`src/rtl/cw305_reg_ml_mac.sv`:
```
// cw305_reg_ml_mac: register-bus programmable dense layer (signed MAC with saturation/ReLU)
module cw305_reg_ml_mac #(
    parameter int pBYTECNT_SIZE = 7,
    parameter int pADDR_WIDTH   = 21,
    parameter int pINPUTCNT     = 4,
    parameter int pOUTPUTCNT    = 4,
    parameter int pDATA_WIDTH   = 8,
    parameter int pACC_WIDTH    = 24
) (
    input  logic                                 usb_clk,
    input  logic                                 resetn,
    input  logic [pADDR_WIDTH-pBYTECNT_SIZE-1:0] reg_address,
    input  logic [pBYTECNT_SIZE-1:0]             reg_bytecnt,
    input  logic [7:0]                           write_data,
    output logic [7:0]                           read_data,
    input  logic                                 reg_read,
    input  logic                                 reg_write,
    input  logic                                 reg_addrvalid,
    output logic                                 trigger
);
    localparam int AW = pADDR_WIDTH - pBYTECNT_SIZE;
    localparam int DB = pDATA_WIDTH / 8;
    localparam int AB = pACC_WIDTH / 8;
    localparam int NW = pINPUTCNT * pOUTPUTCNT;
    localparam int PW = 2 * pDATA_WIDTH;
    localparam int SW = pACC_WIDTH + 1;
    localparam int IW = pINPUTCNT > 1 ? $clog2(pINPUTCNT) : 1;
    localparam int OW = pOUTPUTCNT > 1 ? $clog2(pOUTPUTCNT) : 1;
    localparam logic [AW-1:0] A_IN = AW'(0), A_W = AW'(1), A_B = AW'(2), A_OUT = AW'(3);
    localparam logic [AW-1:0] A_CTRL = AW'(4), A_STAT = AW'(5), A_CYC = AW'(6);
    localparam logic signed [pACC_WIDTH-1:0] MAXV = {1'b0, {(pACC_WIDTH-1){1'b1}}};
    localparam logic signed [pACC_WIDTH-1:0] MINV = {1'b1, {(pACC_WIDTH-1){1'b0}}};

    typedef enum logic [2:0] {IDLE, LOAD, MAC, STORE, DONE} state_e;

    state_e                         state_q;
    logic signed [pDATA_WIDTH-1:0]  x_q [pINPUTCNT];
    logic signed [pDATA_WIDTH-1:0]  w_q [NW];
    logic signed [pACC_WIDTH-1:0]   b_q [pOUTPUTCNT];
    logic signed [pACC_WIDTH-1:0]   out_q [pOUTPUTCNT];
    logic signed [pACC_WIDTH-1:0]   acc_q;
    logic [IW-1:0]                  i_q;
    logic [OW-1:0]                  o_q;
    logic                           busy_q, done_q, ovf_q, relu_q;
    logic [15:0]                    cyc_q;
    logic [7:0]                     rd_q, rd_d;

    logic signed [pDATA_WIDTH-1:0]  x_s, w_s;
    logic signed [pACC_WIDTH-1:0]   b_s, sat;
    logic signed [PW-1:0]           prod;
    logic signed [SW-1:0]           sum;
    logic                           wr, ctrl_wr, go, ovf_now;

    assign wr      = reg_addrvalid & reg_write & ~busy_q;
    assign ctrl_wr = wr & (reg_address == A_CTRL) & (reg_bytecnt == '0);
    assign go      = ctrl_wr & write_data[0];

    always_comb begin
        x_s = '0;
        w_s = '0;
        b_s = '0;
        for (int k = 0; k < pINPUTCNT; k++) if (int'(i_q) == k) x_s = x_q[k];
        for (int k = 0; k < NW; k++) if (int'(o_q) * pINPUTCNT + int'(i_q) == k) w_s = w_q[k];
        for (int k = 0; k < pOUTPUTCNT; k++) if (int'(o_q) == k) b_s = b_q[k];
    end

    // sum is one bit wider than the accumulator so overflow shows as a sign-bit disagreement
    assign prod    = PW'(x_s) * PW'(w_s);
    assign sum     = SW'(acc_q) + SW'(prod);
    assign ovf_now = sum[SW-1] ^ sum[SW-2];
    assign sat     = ovf_now ? (sum[SW-1] ? MINV : MAXV) : sum[SW-2:0];

    always_comb begin
        rd_d = '0;
        for (int k = 0; k < pINPUTCNT; k++)
            for (int b = 0; b < DB; b++)
                if (reg_address == A_IN && int'(reg_bytecnt) == k*DB+b) rd_d = x_q[k][8*b +: 8];
        for (int k = 0; k < NW; k++)
            for (int b = 0; b < DB; b++)
                if (reg_address == A_W && int'(reg_bytecnt) == k*DB+b) rd_d = w_q[k][8*b +: 8];
        for (int k = 0; k < pOUTPUTCNT; k++)
            for (int b = 0; b < AB; b++) begin
                if (reg_address == A_B && int'(reg_bytecnt) == k*AB+b) rd_d = b_q[k][8*b +: 8];
                if (reg_address == A_OUT && int'(reg_bytecnt) == k*AB+b) rd_d = out_q[k][8*b +: 8];
            end
        if (reg_address == A_CTRL && reg_bytecnt == '0) rd_d = {6'b0, relu_q, 1'b0};
        if (reg_address == A_STAT && reg_bytecnt == '0) rd_d = {5'b0, ovf_q, done_q, busy_q};
        if (reg_address == A_CYC && int'(reg_bytecnt) == 0) rd_d = cyc_q[7:0];
        if (reg_address == A_CYC && int'(reg_bytecnt) == 1) rd_d = cyc_q[15:8];
    end

    always_ff @(posedge usb_clk or negedge resetn) begin
        if (!resetn) begin
            for (int k = 0; k < pINPUTCNT; k++) x_q[k] <= '0;
            for (int k = 0; k < NW; k++) w_q[k] <= '0;
            for (int k = 0; k < pOUTPUTCNT; k++) b_q[k] <= '0;
            rd_q <= '0;
        end else begin
            for (int k = 0; k < pINPUTCNT; k++)
                for (int b = 0; b < DB; b++)
                    if (wr && reg_address == A_IN && int'(reg_bytecnt) == k*DB+b) x_q[k][8*b +: 8] <= write_data;
            for (int k = 0; k < NW; k++)
                for (int b = 0; b < DB; b++)
                    if (wr && reg_address == A_W && int'(reg_bytecnt) == k*DB+b) w_q[k][8*b +: 8] <= write_data;
            for (int k = 0; k < pOUTPUTCNT; k++)
                for (int b = 0; b < AB; b++)
                    if (wr && reg_address == A_B && int'(reg_bytecnt) == k*AB+b) b_q[k][8*b +: 8] <= write_data;
            if (reg_addrvalid && reg_read) rd_q <= rd_d;
        end
    end

    // busy and done change on the same edge so software never sees both low mid-run
    always_ff @(posedge usb_clk or negedge resetn) begin
        if (!resetn) begin
            state_q <= IDLE;
            for (int k = 0; k < pOUTPUTCNT; k++) out_q[k] <= '0;
            acc_q   <= '0;
            i_q     <= '0;
            o_q     <= '0;
            busy_q  <= 1'b0;
            done_q  <= 1'b0;
            ovf_q   <= 1'b0;
            relu_q  <= 1'b0;
            cyc_q   <= '0;
        end else begin
            if (ctrl_wr) relu_q <= write_data[1];
            if (busy_q && cyc_q != 16'hFFFF) cyc_q <= cyc_q + 16'd1;
            case (state_q)
                IDLE, DONE: begin
                    state_q <= go ? LOAD : IDLE;
                    if (go) begin
                        busy_q <= 1'b1;
                        done_q <= 1'b0;
                        ovf_q  <= 1'b0;
                        cyc_q  <= '0;
                        o_q    <= '0;
                    end
                end
                LOAD: begin
                    acc_q   <= b_s;
                    i_q     <= '0;
                    state_q <= MAC;
                end
                MAC: begin
                    acc_q <= sat;
                    if (ovf_now) ovf_q <= 1'b1;
                    if (int'(i_q) == pINPUTCNT-1) state_q <= STORE;
                    else i_q <= i_q + IW'(1);
                end
                STORE: begin
                    for (int k = 0; k < pOUTPUTCNT; k++)
                        if (int'(o_q) == k) out_q[k] <= (relu_q && acc_q[pACC_WIDTH-1]) ? '0 : acc_q;
                    if (int'(o_q) == pOUTPUTCNT-1) begin
                        state_q <= DONE;
                        busy_q  <= 1'b0;
                        done_q  <= 1'b1;
                    end else begin
                        o_q     <= o_q + OW'(1);
                        state_q <= LOAD;
                    end
                end
                default: state_q <= IDLE;
            endcase
        end
    end

    assign read_data = rd_q;
    assign trigger   = busy_q;
endmodule

```
`config.mk`:
```
export PLATFORM = asap7
export DESIGN_NAME = cw305_reg_ml_mac
export DESIGN_NICKNAME = d
export VERILOG_FILES = /design/src/rtl/cw305_reg_ml_mac.sv
export SDC_FILE = /design/constraint.sdc
export NUM_CORES = 1
export LEC_CHECK = 0
export ABC_AREA = 1
export BUFFER_PORTS_ARGS = -buffer_cell BUFx2_ASAP7_75t_R
export CELL_PAD_IN_SITES_DETAIL_PLACEMENT = 1
export CELL_PAD_IN_SITES_GLOBAL_PLACEMENT = 1
export CORE_UTILIZATION = 48
export CORNER = TC
export DETAILED_ROUTE_END_ITERATION = 10
export PLACE_DENSITY = 0.76
export SKIP_CTS_REPAIR_TIMING = 1
export SYNTH_ARGS = -nofsm -noshare
export SYNTH_HDL_FRONTEND = slang
export SYNTH_SLANG_ARGS = --single-unit
```
`constraint.sdc`:
```
# times in ps, capacitances in fF
create_clock -name usb_clk -period 1341 [get_ports usb_clk]
set_input_delay 67.05 -clock usb_clk [delete_from_list [all_inputs] [get_ports usb_clk]]
set_output_delay 67.05 -clock usb_clk [all_outputs]
set_load 10 [all_outputs]
```
# Word-level counts from Yosys, hierarchy flattened
# Cells that the tools add are included.
# W data, S select, Z words.
[word_totals]
reg_bits = 411
input_bits = 34
output_inout_bits = 9
wordCells = 313
[classes]
n_addsub = 5
mul = 1
eq_ne = 53
n_mux = 96
bitwise_logic = 7
n_reduce_logical = 105
[op_table]
columns = ["operator", "count"]
rows = [
  ["$mux W8", 68],
  ["$eq A32 B5 Y1 const B", 7],
  ["$mux W24", 7],
  ["$eq A32 B4 Y1 const B", 4],
  ["$logic_and A1 B1 Y1", 86],
  ["$eq A32 B3 Y1 const B", 2],
  ["$eq A7 B5 Y1 const B", 8],
  ["$mux W16", 3],
  ["$pmux W24 S2", 1],
  ["$eq A14 B3 Y1 const B", 3],
  ["$eq A32 B2 Y1 const B", 1],
  ["$logic_not A32 Y1", 1],
  ["$eq A14 B2 Y1 const B", 2],
  ["$eq A7 B4 Y1 const B", 4],
  ["$add A24 B16 Y25", 1],
  ["$add A16 B1 Y16 const B", 1],
  ["$mul A8 B8 Y16", 1],
  ["$ne A16 B16 Y1 const B", 1],
  ["$eq A14 B1 Y1 const B", 1],
  ["$eq A7 B3 Y1 const B", 2],
  ["$logic_not A14 Y1", 1],
  ["$logic_not A7 Y1", 2],
  ["$ne A2 B2 Y1 const B", 6],
  ["$pmux W3 S4", 1],
  ["other kinds (23)", 53],
]

# Logic depth before layout (Yosys ltp)
# Gate-level depths: netlist of run 1.
[depth]
depth_word = 50
mapped_depth = 45
mapped_depth_nobuf = 43

# Worst setup path before layout of run 1
# Ideal clock, no wire load.
[synth_path]
kind = "register to register"
from = "register o_q[0]"
to = "register acc_q[5]"
setup_ps = 24.0
arrival_ps = 1139.7
required_time_ps = 1317.0
setup_slack_ps = 177.3
path_stages_with_launch = 43
n_path_buf = 4
cell_sequence = "DFFASRHQNx1 -> BUFx6f -> INVx5 -> NOR2x2 -> BUFx2 -> INVx1 -> BUFx2 -> OR3x1 -> NAND2x1 -> NOR2x1 -> INVx1 -> NAND2x1 -> FAx1 -> FAx1 -> INVx1 -> XOR2x2 -> FAx1 -> XOR2x2 -> [7 not listed] -> OA31x2 -> AO21x1 -> AND2x2 -> AND3x1 -> AOI211x1 -> NOR2x1 -> AO22x1 -> AO21x1 -> AOI21x1 -> NOR3x1 -> OAI21x1 -> NAND2x1 -> NOR2x1 -> OAI21x1 -> AOI21x1 -> BUFx12f -> NAND2x2 -> AOI21x1"
[synth_via]
elab_chain_cells = 23
elab_cells_between_ends = 47
classes_between = "add/sub (2); mul (1); eq/ne (18); mux (23); bitwise (1); reduce/logical (2)"
[synth_lines]
columns = ["item", "line_no", "rtl"]
rows = [
  ["start, declared", "43", "logic [OW-1:0] o_q;"],
  ["start signal, assigned", "158", "o_q <= o_q + OW'(1);"],
  ["$add A4 B2 Y5", "63", "for (int k = 0; k < NW; k++) if (int'(o_q) * pINPUTCNT + int'(i_q) == k) w_s = w_q[k];"],
  ["$logic_not A32 Y1", "63", ""],
  ["$mux W8 (16 in a row)", "63", ""],
  ["$mul A8 B8 Y16", "68", "assign prod = PW'(x_s) * PW'(w_s);"],
  ["$add A24 B16 Y25", "69", "assign sum = SW'(acc_q) + SW'(prod);"],
  ["$mux W24 or $xor A1 B1 Y1 (tied branches)", "71, 70", ""],
  ["$mux W24", "71", "assign sat = ovf_now ? (sum[SW-1] ? MINV : MAXV) : sum[SW-2:0];"],
  ["$pmux W24 S2 *", "128", "case (state_q)"],
  ["end signal, assigned", "140", "acc_q <= b_s;"],
  ["end signal, assigned", "145", "acc_q <= sat;"],
  ["end, declared", "41", "logic signed [pACC_WIDTH-1:0] acc_q;"],
]
# Every way passes the cells marked *; elsewhere a longest branch is shown, timed or not.
# A chain may end at the register's enable or synchronous reset.

# Final worst setup path of run 1
[layout_path]
from = "register i_q[1]"
to = "register acc_q[7]"
[layout_via]
elab_chain_cells = 23
elab_cells_between_ends = 47
classes_between = "add/sub (2); mul (1); eq/ne (18); mux (23); bitwise (1); reduce/logical (2)"
[layout_lines]
columns = ["item", "line_no", "rtl"]
rows = [
  ["start, declared", "42", "logic [IW-1:0] i_q;"],
  ["start signal, assigned", "148", "else i_q <= i_q + IW'(1);"],
  ["$add A4 B2 Y5", "63", ""],
  ["$logic_not A32 Y1", "63", ""],
  ["$mux W8 (16 in a row)", "63", ""],
  ["$mul A8 B8 Y16 *", "68", ""],
  ["$add A24 B16 Y25 *", "69", ""],
  ["$mux W24 or $xor A1 B1 Y1 (tied branches)", "71, 70", ""],
  ["$mux W24 *", "71", ""],
  ["$pmux W24 S2 *", "128", ""],
]
# Marks and branches as above.

==> results of run 1 <==
[worst reg2reg max path: cells and delay by family (launching register included)]
| kind | cells | stage delay, ps |
|---|---|---|
| AOI/OAI and AO/OA | 10 | 228 |
| xor gates and xnor gates | 3 | 123 |
| adders and majority gates | 4 | 180 |
| buffers and inverters | 7 | 154 |
| DFF | 1 | 101 |
| and+or+nand+nor | 15 | 478 |
[flip-flops by register name (all words and copies together), names as in the netlist]
signal,flops
i_q,2
acc_q,24
ovf_q,1
done_q,1
read_data,8
x_q,32
b_q,96
out_q,96
cyc_q,16
trigger,1
relu_q,1
o_q,2
state_q,3
w_q,128
[metal layers]
layer,vias to the layer above,global-route usage [%]
M1,11400,-
M2,19400,38.2
M3,2741,30.0
M4,177,5.07
M5,10,1.76
M6,0,0.396
M7,-,0
[path summary, 6_finish.rpt]
path / endpoint / slack, ps / depth (start not counted)
max: acc_q[7]$_DFFE_PN0P_ / 51 / 39
min: out_q[22]$_DFFE_PN0P_ / 1 / 2
max reg2reg: acc_q[7]$_DFFE_PN0P_ / 51 / 39
min reg2reg: read_data[3]$_DFFE_PN0P_ / 58 / 1
max in group asynchronous: w_q[103]$_DFFE_PN0P_ / 1128 / 3
min in group usb_clk: read_data[1]$_DFFE_PN0P_ / 20 / 4
[metrics by stage]
stage                     setup slack, ps  util, %  std cells
final                                51.4     51.5       4081
after global routing                 4.15     51.5       4081
after CTS                            17.6     51.4       4076
after detailed placement             19.8     50.3       4031
after global placement               40.2     50.3       4031
after floorplan                       177        -       3859
[cell families after synthesis]
logic type,Yosys count,synth area share (%)
flip-flops,411,35.8
AND/OR/NAND/NOR,1028,22.2
adder cells (fa/ha/maj),72,3.35
AO/OA/AOI/OAI,1070,25.8
XOR/XNOR,97,3.60
other,1,0.0101
buffers and inverters,770,9.20
[cells in the mapped netlist, drive strengths merged]
library cell	n
AND2	112
AND3	232
AND4	7
AND5	7
AO21	505
AO22	18
AO221	30
AO32	21
AOI21	149
AOI211	5
AOI22	17
AOI221	7
BUF	172
DFFASRHQN	411
FA	70
INV	598
MAJ	2
NAND2	169
NAND3	17
NOR2	411
NOR3	32
OA21	146
OA211	8
OA22	9
OA31	1
OAI21	112
OAI22	42
OR2	1
OR3	29
OR4	7
OR5	4
TIEHI	1
XNOR2	11
XOR2	86
[power breakdown]
| group | total, W | leakage, nW | internal [W] | switching [W] |
|---|---|---|---|---|
| clock | 0.000281 | 14.8 | 0.000135 | 0.000146 |
| combinational | 0.000466 | 321 | 0.000188 | 0.000278 |
| sequential | 0.000264 | 69.1 | 0.000260 | 0.00000408 |
| total | 0.00101 | 404 | 0.000582 | 0.000429 |
[layout make-up]
type                       count  area [µm²]  share of cell area, %
clock buffer                  28        8.03                   1.73
clock inverter                17        2.22                  0.478
inverter                     598        26.4                   5.71
multi-input combinational   2268         239                   51.6
sequential                   411         156                   33.6
tap                          278        8.11                   1.75
tie                          411        18.0                   3.88
timing repair buffer          70        5.66                   1.22
==> run summary, run 1 <==
The die outline height came out at 32.1 µm. The number of antenna diodes came out at 0. The first-pass detailed-route iteration total is 4.

The highest net fanout along the worst path came out at 12. For this design, the slowest cell found on the critical path is DFFASRHQNx1_ASAP7_75t_R. Setup violations remaining at the end of the flow were counted as 0. The largest single stage delay on the critical path is ~100 ps.

The hold violation total from the final report was 0. Setup repair after global routing left no endpoint under its margin. The run finished with clean final reports. At the later pin of the worst-skew pair, clock insertion delay measures between 100 and 150 ps. The placer's final routability congestion estimate is 0.656. By instance count, the cell type seen most on the critical path is INVx1_ASAP7_75t_R. The HPWL reported at the end of detailed placement is 10.2 mm.

The average cell area after synthesis came out at about 0.13 µm². The setup path with the least slack is of type register to register. The most critical setup path has its startpoint at i_q[1]$_DFFE_PN0P_. The average routed wire per standard cell came out at around 3.3 µm. In this run the top signal layer used is M6. The maximum clock rate came out at a little under 800 MHz.

The total vias in the final route is around 34k. The number of H-tree levels came out at 1. The startpoint identified for the worst register-to-register timing path is i_q[1]$_DFFE_PN0P_. The clock root buffer is BUFx8_ASAP7_75t_R. STA puts the critical path data required time at about 1400 ps.

After floorplanning, the core was sized to cover 900 µm². The top-area cell type share of the netlist area came out at a little over a third. The sum of M4 wire segment lengths after detailed routing is around 2.0 mm.

The gate family responsible for the most delay along the worst path is simple AND/OR/NAND/NOR gates. The fraction of final layout cells with drive strength greater than 1 came out at about 14%. The number of distinct library cells after synthesis came out at 48. The relative slew slack is about 16%.

The initial utilization of the core area, before any placement, comes to between 40% and 50%. Using the TritonRoute via totals, the vias-per-cell ratio works out to roughly 8.3. The final design area excluding fillers is about 460 µm².

The maximum vdd ir drop is ~0.0017 V. The total power density per cell area is between 2000 and 2500 nW/µm². The post-route total power is ~0.001 W. The maximum number of pins on one net before global-route repair is around 110. In this run the deepest clock path goes through 3 buffers. In the layout the commonest cells are INVx1_ASAP7_75t_R, AO21x1_ASAP7_75t_R, DFFASRHQNx1_ASAP7_75t_R, TIEHIx1_ASAP7_75t_R, NOR2x1_ASAP7_75t_R. Compared with the post-synthesis result, the final layout area differs by 6.57%. For this run, the post-layout net count is between 3k and 4k. The actual slew at the worst max-slew pin is approximately 270 ps. The first-pass GRT wire length came out at ~19 mm. From left edge to right edge, the die measures 32.1 µm. The library cell used most frequently in the layout, excluding fill and tap cells, is INVx1_ASAP7_75t_R. The detailed-routing wirelength on M2 came out at between 4 and 5 mm. The final total negative setup slack is 0 ps.

Hold is met by around 1.4 ps. The clock period minus worst slack came out at 1290 ps. The cell area reported after detailed placement is 453 µm². Clock-pin slew was measured on the worst setup and hold paths at between 15 and 20 ps. The DRC violation count after routing is 0. The TritonCTS buffer count is 25.

The routed length on M3 is around 6.4 mm. The number of placement rows is 111. The fraction of the cycle the final worst path needs came out at slightly below 100%. The max-slew violation count is 0.

The number of standard cells after synthesis came out at ~3.4k. The number of violations reported at the end of detailed-routing iteration 0 is roughly 820. After synthesis, the cell types taking the most area are DFFASRHQNx1_ASAP7_75t_R, AO21x1_ASAP7_75t_R, NOR2x1_ASAP7_75t_R. Summing the sequential cell areas from Yosys gives about 36% of the chip area. The CTS sink count came out at ~400. The global routing usage summed across all routing layers is between 10% and 20%. The count of synthesis-stage warnings from yosys is 1. Between clock sinks in the finished design, the worst skew comes to approximately 12 ps. The number of fill cells in the layout is roughly 6.4k. Max-cap violations in this run came to 0. The clock tree from TritonCTS is built. STA classifies the critical path endpoint as a register.

The final wirelength came out at around 13 mm. The count of buffers added on input and output ports is 42. For this run the aggregate overflow at the end of global routing stands at 0. The post-synthesis instance area is ~430 µm². Synthesis inferred around 400 register bits. The arrival time reported for the critical path endpoint came out at roughly 1400 ps. The leakage power summed over all cells is approximately 400 nW. The number of buffers and inverters on the critical path came out at 7. The area enclosed by the die boundary is a little over 1000 µm².

DFFASRHQNx1_ASAP7_75t_R takes more of the synthesized area than any other cell. The number of global-route vias before repair is approximately 29k. The element type at the critical path start is a register. The number of nets still failing antenna checks after routing came out at 0. The number of top-level pins is 43.

The min-delay analysis places its worst path in the category primary input to async pin.
Note: power is estimated with default switching activity, not from simulation.
==> inputs of run 2 (changes only) <==
BUFFER_PORTS_ARGS = default   (was -buffer_cell BUFx2_ASAP7_75t_R)
CORE_UTILIZATION = 44   (was 48)
DONT_BUFFER_PORTS = 1   (was default)
PLACE_DENSITY = 0.7   (was 0.76)
==> run 2 against run 1 <==
Count of clock-buffer cells in the layout increased by 1. Critical path type unchanged. First-iteration DRC count up 21%. Worst hold slack better by 2.8 ps. Critical endpoint is now acc_q[2]$_DFFE_PN0P_. Final cell count is 0.37% lower. Total power about the same. Largest cell class unchanged. Non-clock buffer count fell by 27.
==> run summary, run 2 (synthesized netlist as in run 1, its figures left out) <==
The element type at the critical path end is a register. The slowest stage of the critical path is the DFFASRHQNx1_ASAP7_75t_R cell. The fraction of the cycle the final worst path needs is ~96%. The maximum clock rate came out at approximately 780 MHz. In this design, the stage delay of the slowest critical-path cell is 73 ps. The design internal power came out at 0.000585 W. In this run the most critical hold path is launched from reg_bytecnt[0].

The clock transition at the registers of the reported paths is 20 ps. The type of the worst min-delay path is primary input to register. Per report_power, the clock group accounts for between 20 and 30% of the total. The number of cells on the worst reg-to-reg path came out at 43. The worst min-delay path endpoint is w_q[29]$_DFFE_PN0P_. The area growth from synthesis to layout came out at 6.61%. The library cells used most frequently in the layout, excluding fill and tap cells, are INVx1_ASAP7_75t_R, AO21x1_ASAP7_75t_R, DFFASRHQNx1_ASAP7_75t_R, TIEHIx1_ASAP7_75t_R, NOR2x1_ASAP7_75t_R. The maximum number of pins on one net before global-route repair came out at 151. The die covers approximately 1100 µm². The combinational fraction of design power is 46.1%.

The maximum root-to-sink buffer count is 3. The worst setup slack after placement came out at around 21 ps. Routability-driven placement finished with a final weighted congestion of 0.648.

The required time reported for the critical path endpoint came out at 1416 ps. The finished cells cover roughly 460 µm². In this run, the number of DRC markers left after iteration 0 of detailed routing was 991. The count of nets left with antenna violations once routing finished came out at 0. The register-to-register setup slack came out at 52 ps. The leakage power summed over all cells is ~400 nW.

The flow ran to the end, and the final reports show no timing, DRC or antenna violations. The largest registers in the layout are w_q: 128 flops, b_q: 96 flops, out_q: 96 flops. CTS built an H-tree with a depth of 1. The number of top-level pins came out at 43. The number of global-route vias before repair came out at about 28k. Once detailed placement completed, the half-perimeter wirelength came to 10.3 mm.

The effective utilization at floorplan came out at 44.2%. The total vias in the final route came out at about 34k. Between clock sinks in the finished design, the worst skew comes to between 10 and 15 ps. The max-cap check violation count came out at 0.

The share of the core filled with cells in the final layout is 47.2%. The ratio of routed vias to standard cells is between 8 and 9. The total power density per cell area is ~2200 nW/µm².

The highest net fanout along the worst path is 24. The die is 33.4 µm tall. The hold violation total from the final report came to 0. The fraction of final layout cells with drive strength greater than 1 is a little over an eighth.

The net switching power of the design came out at 0.000426 W. The most common cell after layout, fill and taps aside is INVx1_ASAP7_75t_R. The switching share of total power is 42.2%.

The worst register-to-register path begins at i_q[0]$_DFFE_PN0P_. Global routing consumed, over all layers together, 14.1% of the routing resources. The relative slew slack came out at less than 1%. In this run the horizontal extent of the chip is between 30 and 40 µm. The arrival time reported for the critical path endpoint is between 1000 and 1500 ps.

The DRC violation count after routing is 0. The most flop-heavy register is w_q. The TritonCTS buffer count is 25. The final wirelength is 13.8 mm. The net count reported at finish is 3862. The max-slew violation count is 0.

Counting instances, the worst hold path has a depth of 2. The CTS sink count came out at about 410. Dividing the detail-routed wire length by the instance count gives between 3 and 4 µm. The total overflow left after global routing is 0. Setup violations remaining at the end of the flow were counted as 0.

The clock latency reported for the late side of the worst-skew pair came out at roughly 100 ps. The critical path in this run is classified as register to register. The element type at the critical path start is a register.

The clock root buffer is BUFx8_ASAP7_75t_R. The worst setup margin is ~52 ps. The clock period minus worst slack came out at roughly 1300 ps. The number of placement rows is approximately 120.

The worst-case IR drop observed on VDD is just under 0.002 V. The repair_antennas step left the layout with diodes totalling 0. The clock tree from TritonCTS is built.

The part of the power in registers came out at 26.1%. The actual slew at the worst max-slew pin is 317 ps. The first detailed-routing pass ran for 5 iterations. The first-pass GRT wire length came out at roughly 19 mm. The register with the most flip-flops in the layout has 128 of them. Port buffering added 0 buffers.

Summing all placed instances gives a cell area of ~450 µm². The endpoint identified for the worst register-to-register timing path is acc_q[2]$_DFFE_PN0P_. The core region is approximately 1000 µm². Among the stages of the critical path, the cell type that occurs most often is INVx1_ASAP7_75t_R.
[run 2: cell count changes in the layout (fill, tap and decap cells not counted), moves of 2 or more]
cell | before | now
BUFx6f_ASAP7_75t_R | 1 | 5
BUFx2_ASAP7_75t_R | 43 | 16
BUFx3_ASAP7_75t_R | 26 | 18
INVx4_ASAP7_75t_R | 4 | 2
BUFx24_ASAP7_75t_R | 0 | 4
[run 2: final cells by class]
| type | instances | area (µm²) |
|---|---|---|
| inverters | 598 | 26.4 |
| fillers | 6737 | 519 |
| well taps | 291 | 8.49 |
| repair buffers | 43 | 5.32 |
| clock inverters | 15 | 2.20 |
| multi-input cells | 2268 | 239 |
| clock buffers | 29 | 8.24 |
| tie cells | 411 | 18.0 |
| flip-flops and latches | 411 | 156 |
[run 2: worst max-delay path: cells and delay by family (launching register included)]
family                     cells  cell delay (ps)
AOI/OAI and AO/OA             13              297
xor gates and xnor gates       3              115
adders and majority gates      4              182
buffers and inverters          9              221
DFF                            1               73
and+or+nand+nor               14              347
[run 2: metal layers]
layer	GRT usage [%]	vias to the layer above	share of wire (%)	routed length, µm
M7	0	-	0	0
M6	0	0	0	0
M5	1.35	2	1.2	166
M4	4.74	130	13	1820
M3	26.5	2399	46	6270
M2	37.1	19700	40	5500
M1	-	11300	-	-
[run 2: power groups by stage]
stage / Sequential, W / Clock, W / Combinational, W
floorplan: 0.000270 / 0 / 0.000405
global placement: 0.000271 / 0 / 0.000457
detailed placement: 0.000271 / 0 / 0.000456
CTS: 0.000265 / 0.000282 / 0.000459
global route: 0.000264 / 0.000292 / 0.000490
finish: 0.000264 / 0.000281 / 0.000466
[run 2: metrics by stage]
step                TNS (ps)  total power (W)  cells  hold WS [ps]
finish                     0          0.00101   4066          4.18
global route           -9.39          0.00105   4066         0.667
CTS                        0          0.00101   4041         -63.8
detailed placement         0         0.000727   3997          48.2
global placement           0         0.000727   3997          48.6
floorplan                  0         0.000675   3859          45.9
[run 2: how the worst max path moves through the flow]
stage | slack, ps | cells after the start | endpoint | start
after global routing | -3 | 43 | acc_q[2]$_DFFE_PN0P_ | i_q[0]$_DFFE_PN0P_
after global placement | 40 | 39 | acc_q[1]$_DFFE_PN0P_ | i_q[1]$_DFFE_PN0P_
final | 52 | 43 | acc_q[2]$_DFFE_PN0P_ | i_q[0]$_DFFE_PN0P_
after detailed placement | 21 | 39 | acc_q[3]$_DFFE_PN0P_ | i_q[1]$_DFFE_PN0P_
after CTS | 10 | 39 | acc_q[6]$_DFFE_PN0P_ | i_q[1]$_DFFE_PN0P_
after floorplan | 177 | 42 | acc_q[5]$_DFFE_PN0P_ | o_q[0]$_DFFE_PN0P_
==> inputs of run 3 (changes only) <==
clock period = 1232 ps   (was 1341 ps; I/O delays follow)
==> run 3 against run 2 <==
Sequential power grew 9.1%. Maximum frequency is 7.9% higher. Non-clock buffer count grew 66. Sequential share of layout area shrank 0.64 points.
==> run summary, run 3 (synthesized netlist as in run 1, its figures left out) <==
The flow ran to the end, and the final reports show no timing, DRC or antenna violations. TritonCTS built the clock tree. The TritonCTS buffer count is 26. The most common cell after layout, fill and taps aside is INVx1_ASAP7_75t_R. The core area is 983 µm². The average routed wire per standard cell came out at roughly 3.3 µm. The share of the core filled with cells in the final layout came out at about half. The leakage power summed over all cells is approximately 420 nW. The fraction of final layout cells with drive strength greater than 1 came out at ~16%. The clock transition at the registers of the reported paths is 18 ps. The die outline height came out at between 30 and 40 µm.

The area growth from synthesis to layout is 8.67%. The net switching power of the design came out at approximately 0.00047 W. The element type at the critical path end is a register. The largest individual stage delay along the critical path comes from the cell DFFASRHQNx1_ASAP7_75t_R. The residual overflow from global routing came out at 0. The delay of the slowest cell on the worst path came out at between 90 and 100 ps.

Broken down by cell family, the worst path's largest delay share belongs to simple AND/OR/NAND/NOR gates. The element type at the critical path start is a register. The worst hold slack across all endpoints came out at approximately 3 ps. The smallest clock period supported by the final layout is computed as 1195 ps. The worst-case IR drop observed on VDD is 0.00180 V. The number of H-tree levels came out at 1.

The total vias in the final route came out at approximately 34k. The most numerous cell type found on the critical path is INVx1_ASAP7_75t_R. The maximum root-to-sink buffer count came out at 3.

The category of the critical setup timing path is register to register. The final cell count without fillers came out at ~4.1k. The global routing usage summed across all routing layers is between 10% and 20%.

Clock tree synthesis selected as its root buffer the cell BUFx8_ASAP7_75t_R. The fraction of the cycle the final worst path needs is 97.0%. At the later pin of the worst-skew pair, clock insertion delay measures ~110 ps. Data arrives at the worst endpoint at ~1300 ps.

The number of global-route vias before repair is 28.6k. For this run, the post-layout net count is about 4k. In this run the count of I/O pins placed on the die edge is 43. The switching share of total power came out at 41.3%. The CTS sink count came out at approximately 400. The most flop-heavy register is w_q. The path class of the tightest hold or removal check is primary input to async pin.

The horizontal die dimension came out at between 30 and 40 µm. The total of buffers placed on input and output ports came out at 0. The number of placement rows came out at about 120. The combinational fraction of design power came out at between 40 and 50%. The number of buffers and inverters on the critical path is 9. The required time reported for the critical path endpoint is roughly 1300 ps. For the final database, setup skew stands at approximately 12 ps. The total power density per cell area came out at ~2400 nW/µm². Entering global routing, the biggest net connects between 150 and 200 pins. In this run the tightest slew margin relative to its limit is approximately 8.3%.

The number of fill cells in the layout came out at slightly below 7k. For this block, the initial DRC count from the detailed router was between 1k and 1.5k. The flip-flop count of the largest register, all copies and words added is ~130. The effective utilization at floorplan came out at about 44%. The number of nets still failing antenna checks after routing came out at 0. The first-pass detailed-route iteration total is 6. The number of antenna diodes in the final layout is 0. The final wirelength came out at between 10 and 15 mm.

The wire-length estimate of the detail-placed layout is around 10 mm. Across the whole layout, storage elements account for 156 µm². The die covers roughly 1100 µm². The number of placed instances, taps included, is ~4k.

The actual slew at the worst max-slew pin is between 200 and 300 ps. The part of the power in registers came out at 25.5%. The ratio of routed vias to standard cells came out at between 8 and 9. The area of combinational cells with multiple inputs came out at around 240 µm². For this run, design rule violations remaining after detail routing come to 0. Leaving out fill and tap cells, the most frequent cells in the layout are INVx1_ASAP7_75t_R, AO21x1_ASAP7_75t_R, DFFASRHQNx1_ASAP7_75t_R, TIEHIx1_ASAP7_75t_R, NOR2x1_ASAP7_75t_R. The hold violation total from the final report is 0. The placer's final routability congestion estimate came out at between 0.6 and 0.7.

The largest registers in the layout are w_q: 128 flops, b_q: 96 flops, out_q: 96 flops. The portion of total power attributed to the clock network came out at 28.5%. The max-cap check violation count came out at 0. The design internal power is 0.000663 W. Based on the critical path, the design can be clocked at up to around 840 MHz.

The final setup violation count came out at 0. The first-pass GRT wire length is around 19 mm. The max-slew violation count is 0. The highest net fanout along the worst path is 6.
run 3: cell count changes in the layout (fill, tap and decap cells not counted), sizes merged:
cell,before,now
CKINVDC,3,5
BUF,72,141
INV,610,609
run 3: metal layers:
| layer | part of all wire, % | vias up | wire length (µm) | GRT usage [%] |
|---|---|---|---|---|
| M1 | - | 11400 | - | - |
| M2 | 39 | 19800 | 5380 | 37.2 |
| M3 | 46 | 2544 | 6340 | 26.9 |
| M4 | 14 | 147 | 1910 | 4.68 |
| M5 | 1.4 | 6 | 190 | 1.45 |
| M6 | 0.087 | 0 | 12 | 0.127 |
| M7 | 0 | - | 0 | 0 |
run 3: final timing paths:
path | depth (start not counted) | from | slack, ps | to
min in group usb_clk | 4 | reg_addrvalid | 3 | read_data[5]$_DFFE_PN0P_
hold reg to reg | 1 | read_data[3]$_DFFE_PN0P_ | 59 | read_data[3]$_DFFE_PN0P_
setup reg to reg | 43 | i_q[0]$_DFFE_PN0P_ | 37 | acc_q[0]$_DFFE_PN0P_
hold / removal | 3 | resetn | 3 | cyc_q[12]$_DFF_PN0_
setup / recovery | 43 | i_q[0]$_DFFE_PN0P_ | 37 | acc_q[0]$_DFFE_PN0P_
max in group asynchronous | 5 | resetn | 969 | w_q[78]$_DFFE_PN0P_
run 3: worst reg2reg max path: cells and delay by family, from the launching register on:
| kind | cells | stage delay (ps) |
|---|---|---|
| AOI/OAI and AO/OA | 12 | 263 |
| xor gates and xnor gates | 3 | 115 |
| adders and majority gates | 4 | 177 |
| buffers and inverters | 9 | 202 |
| DFF | 1 | 93 |
| and+or+nand+nor | 15 | 319 |
run 3: power by group through the flow:
stage          combinational, W  sequential (W)  clock (W)
6_report               0.000520        0.000288   0.000322
5_1_grt                0.000545        0.000288   0.000336
4_1_cts                0.000495        0.000288   0.000325
3_5_place_dp           0.000492        0.000295          0
3_3_place_gp           0.000494        0.000295          0
2_1_floorplan          0.000441        0.000294          0
run 3: cell type report:
| class | count | share of cell area (%) |
|---|---|---|
| clock buffer | 32 | 1.89 |
| inverter | 598 | 5.63 |
| multi-input combinational | 2268 | 50.8 |
| clock inverter | 16 | 0.589 |
| tap | 291 | 1.80 |
| tie | 411 | 3.81 |
| timing repair buffer | 109 | 2.55 |
| sequential | 411 | 33.0 |
run 3: metrics by stage:
step	power (W)	TNS (ps)	cell area (µm²)	setup WS (ps)
floorplan	0.000735	0	453	68.3
detailed placement	0.000787	-443	452	-26.1
CTS	0.00111	-523	463	-31.2
finish	0.00113	0	472	37.0
global placement	0.000788	-102	452	-9.97
global route	0.00117	-80.9	472	-8.94
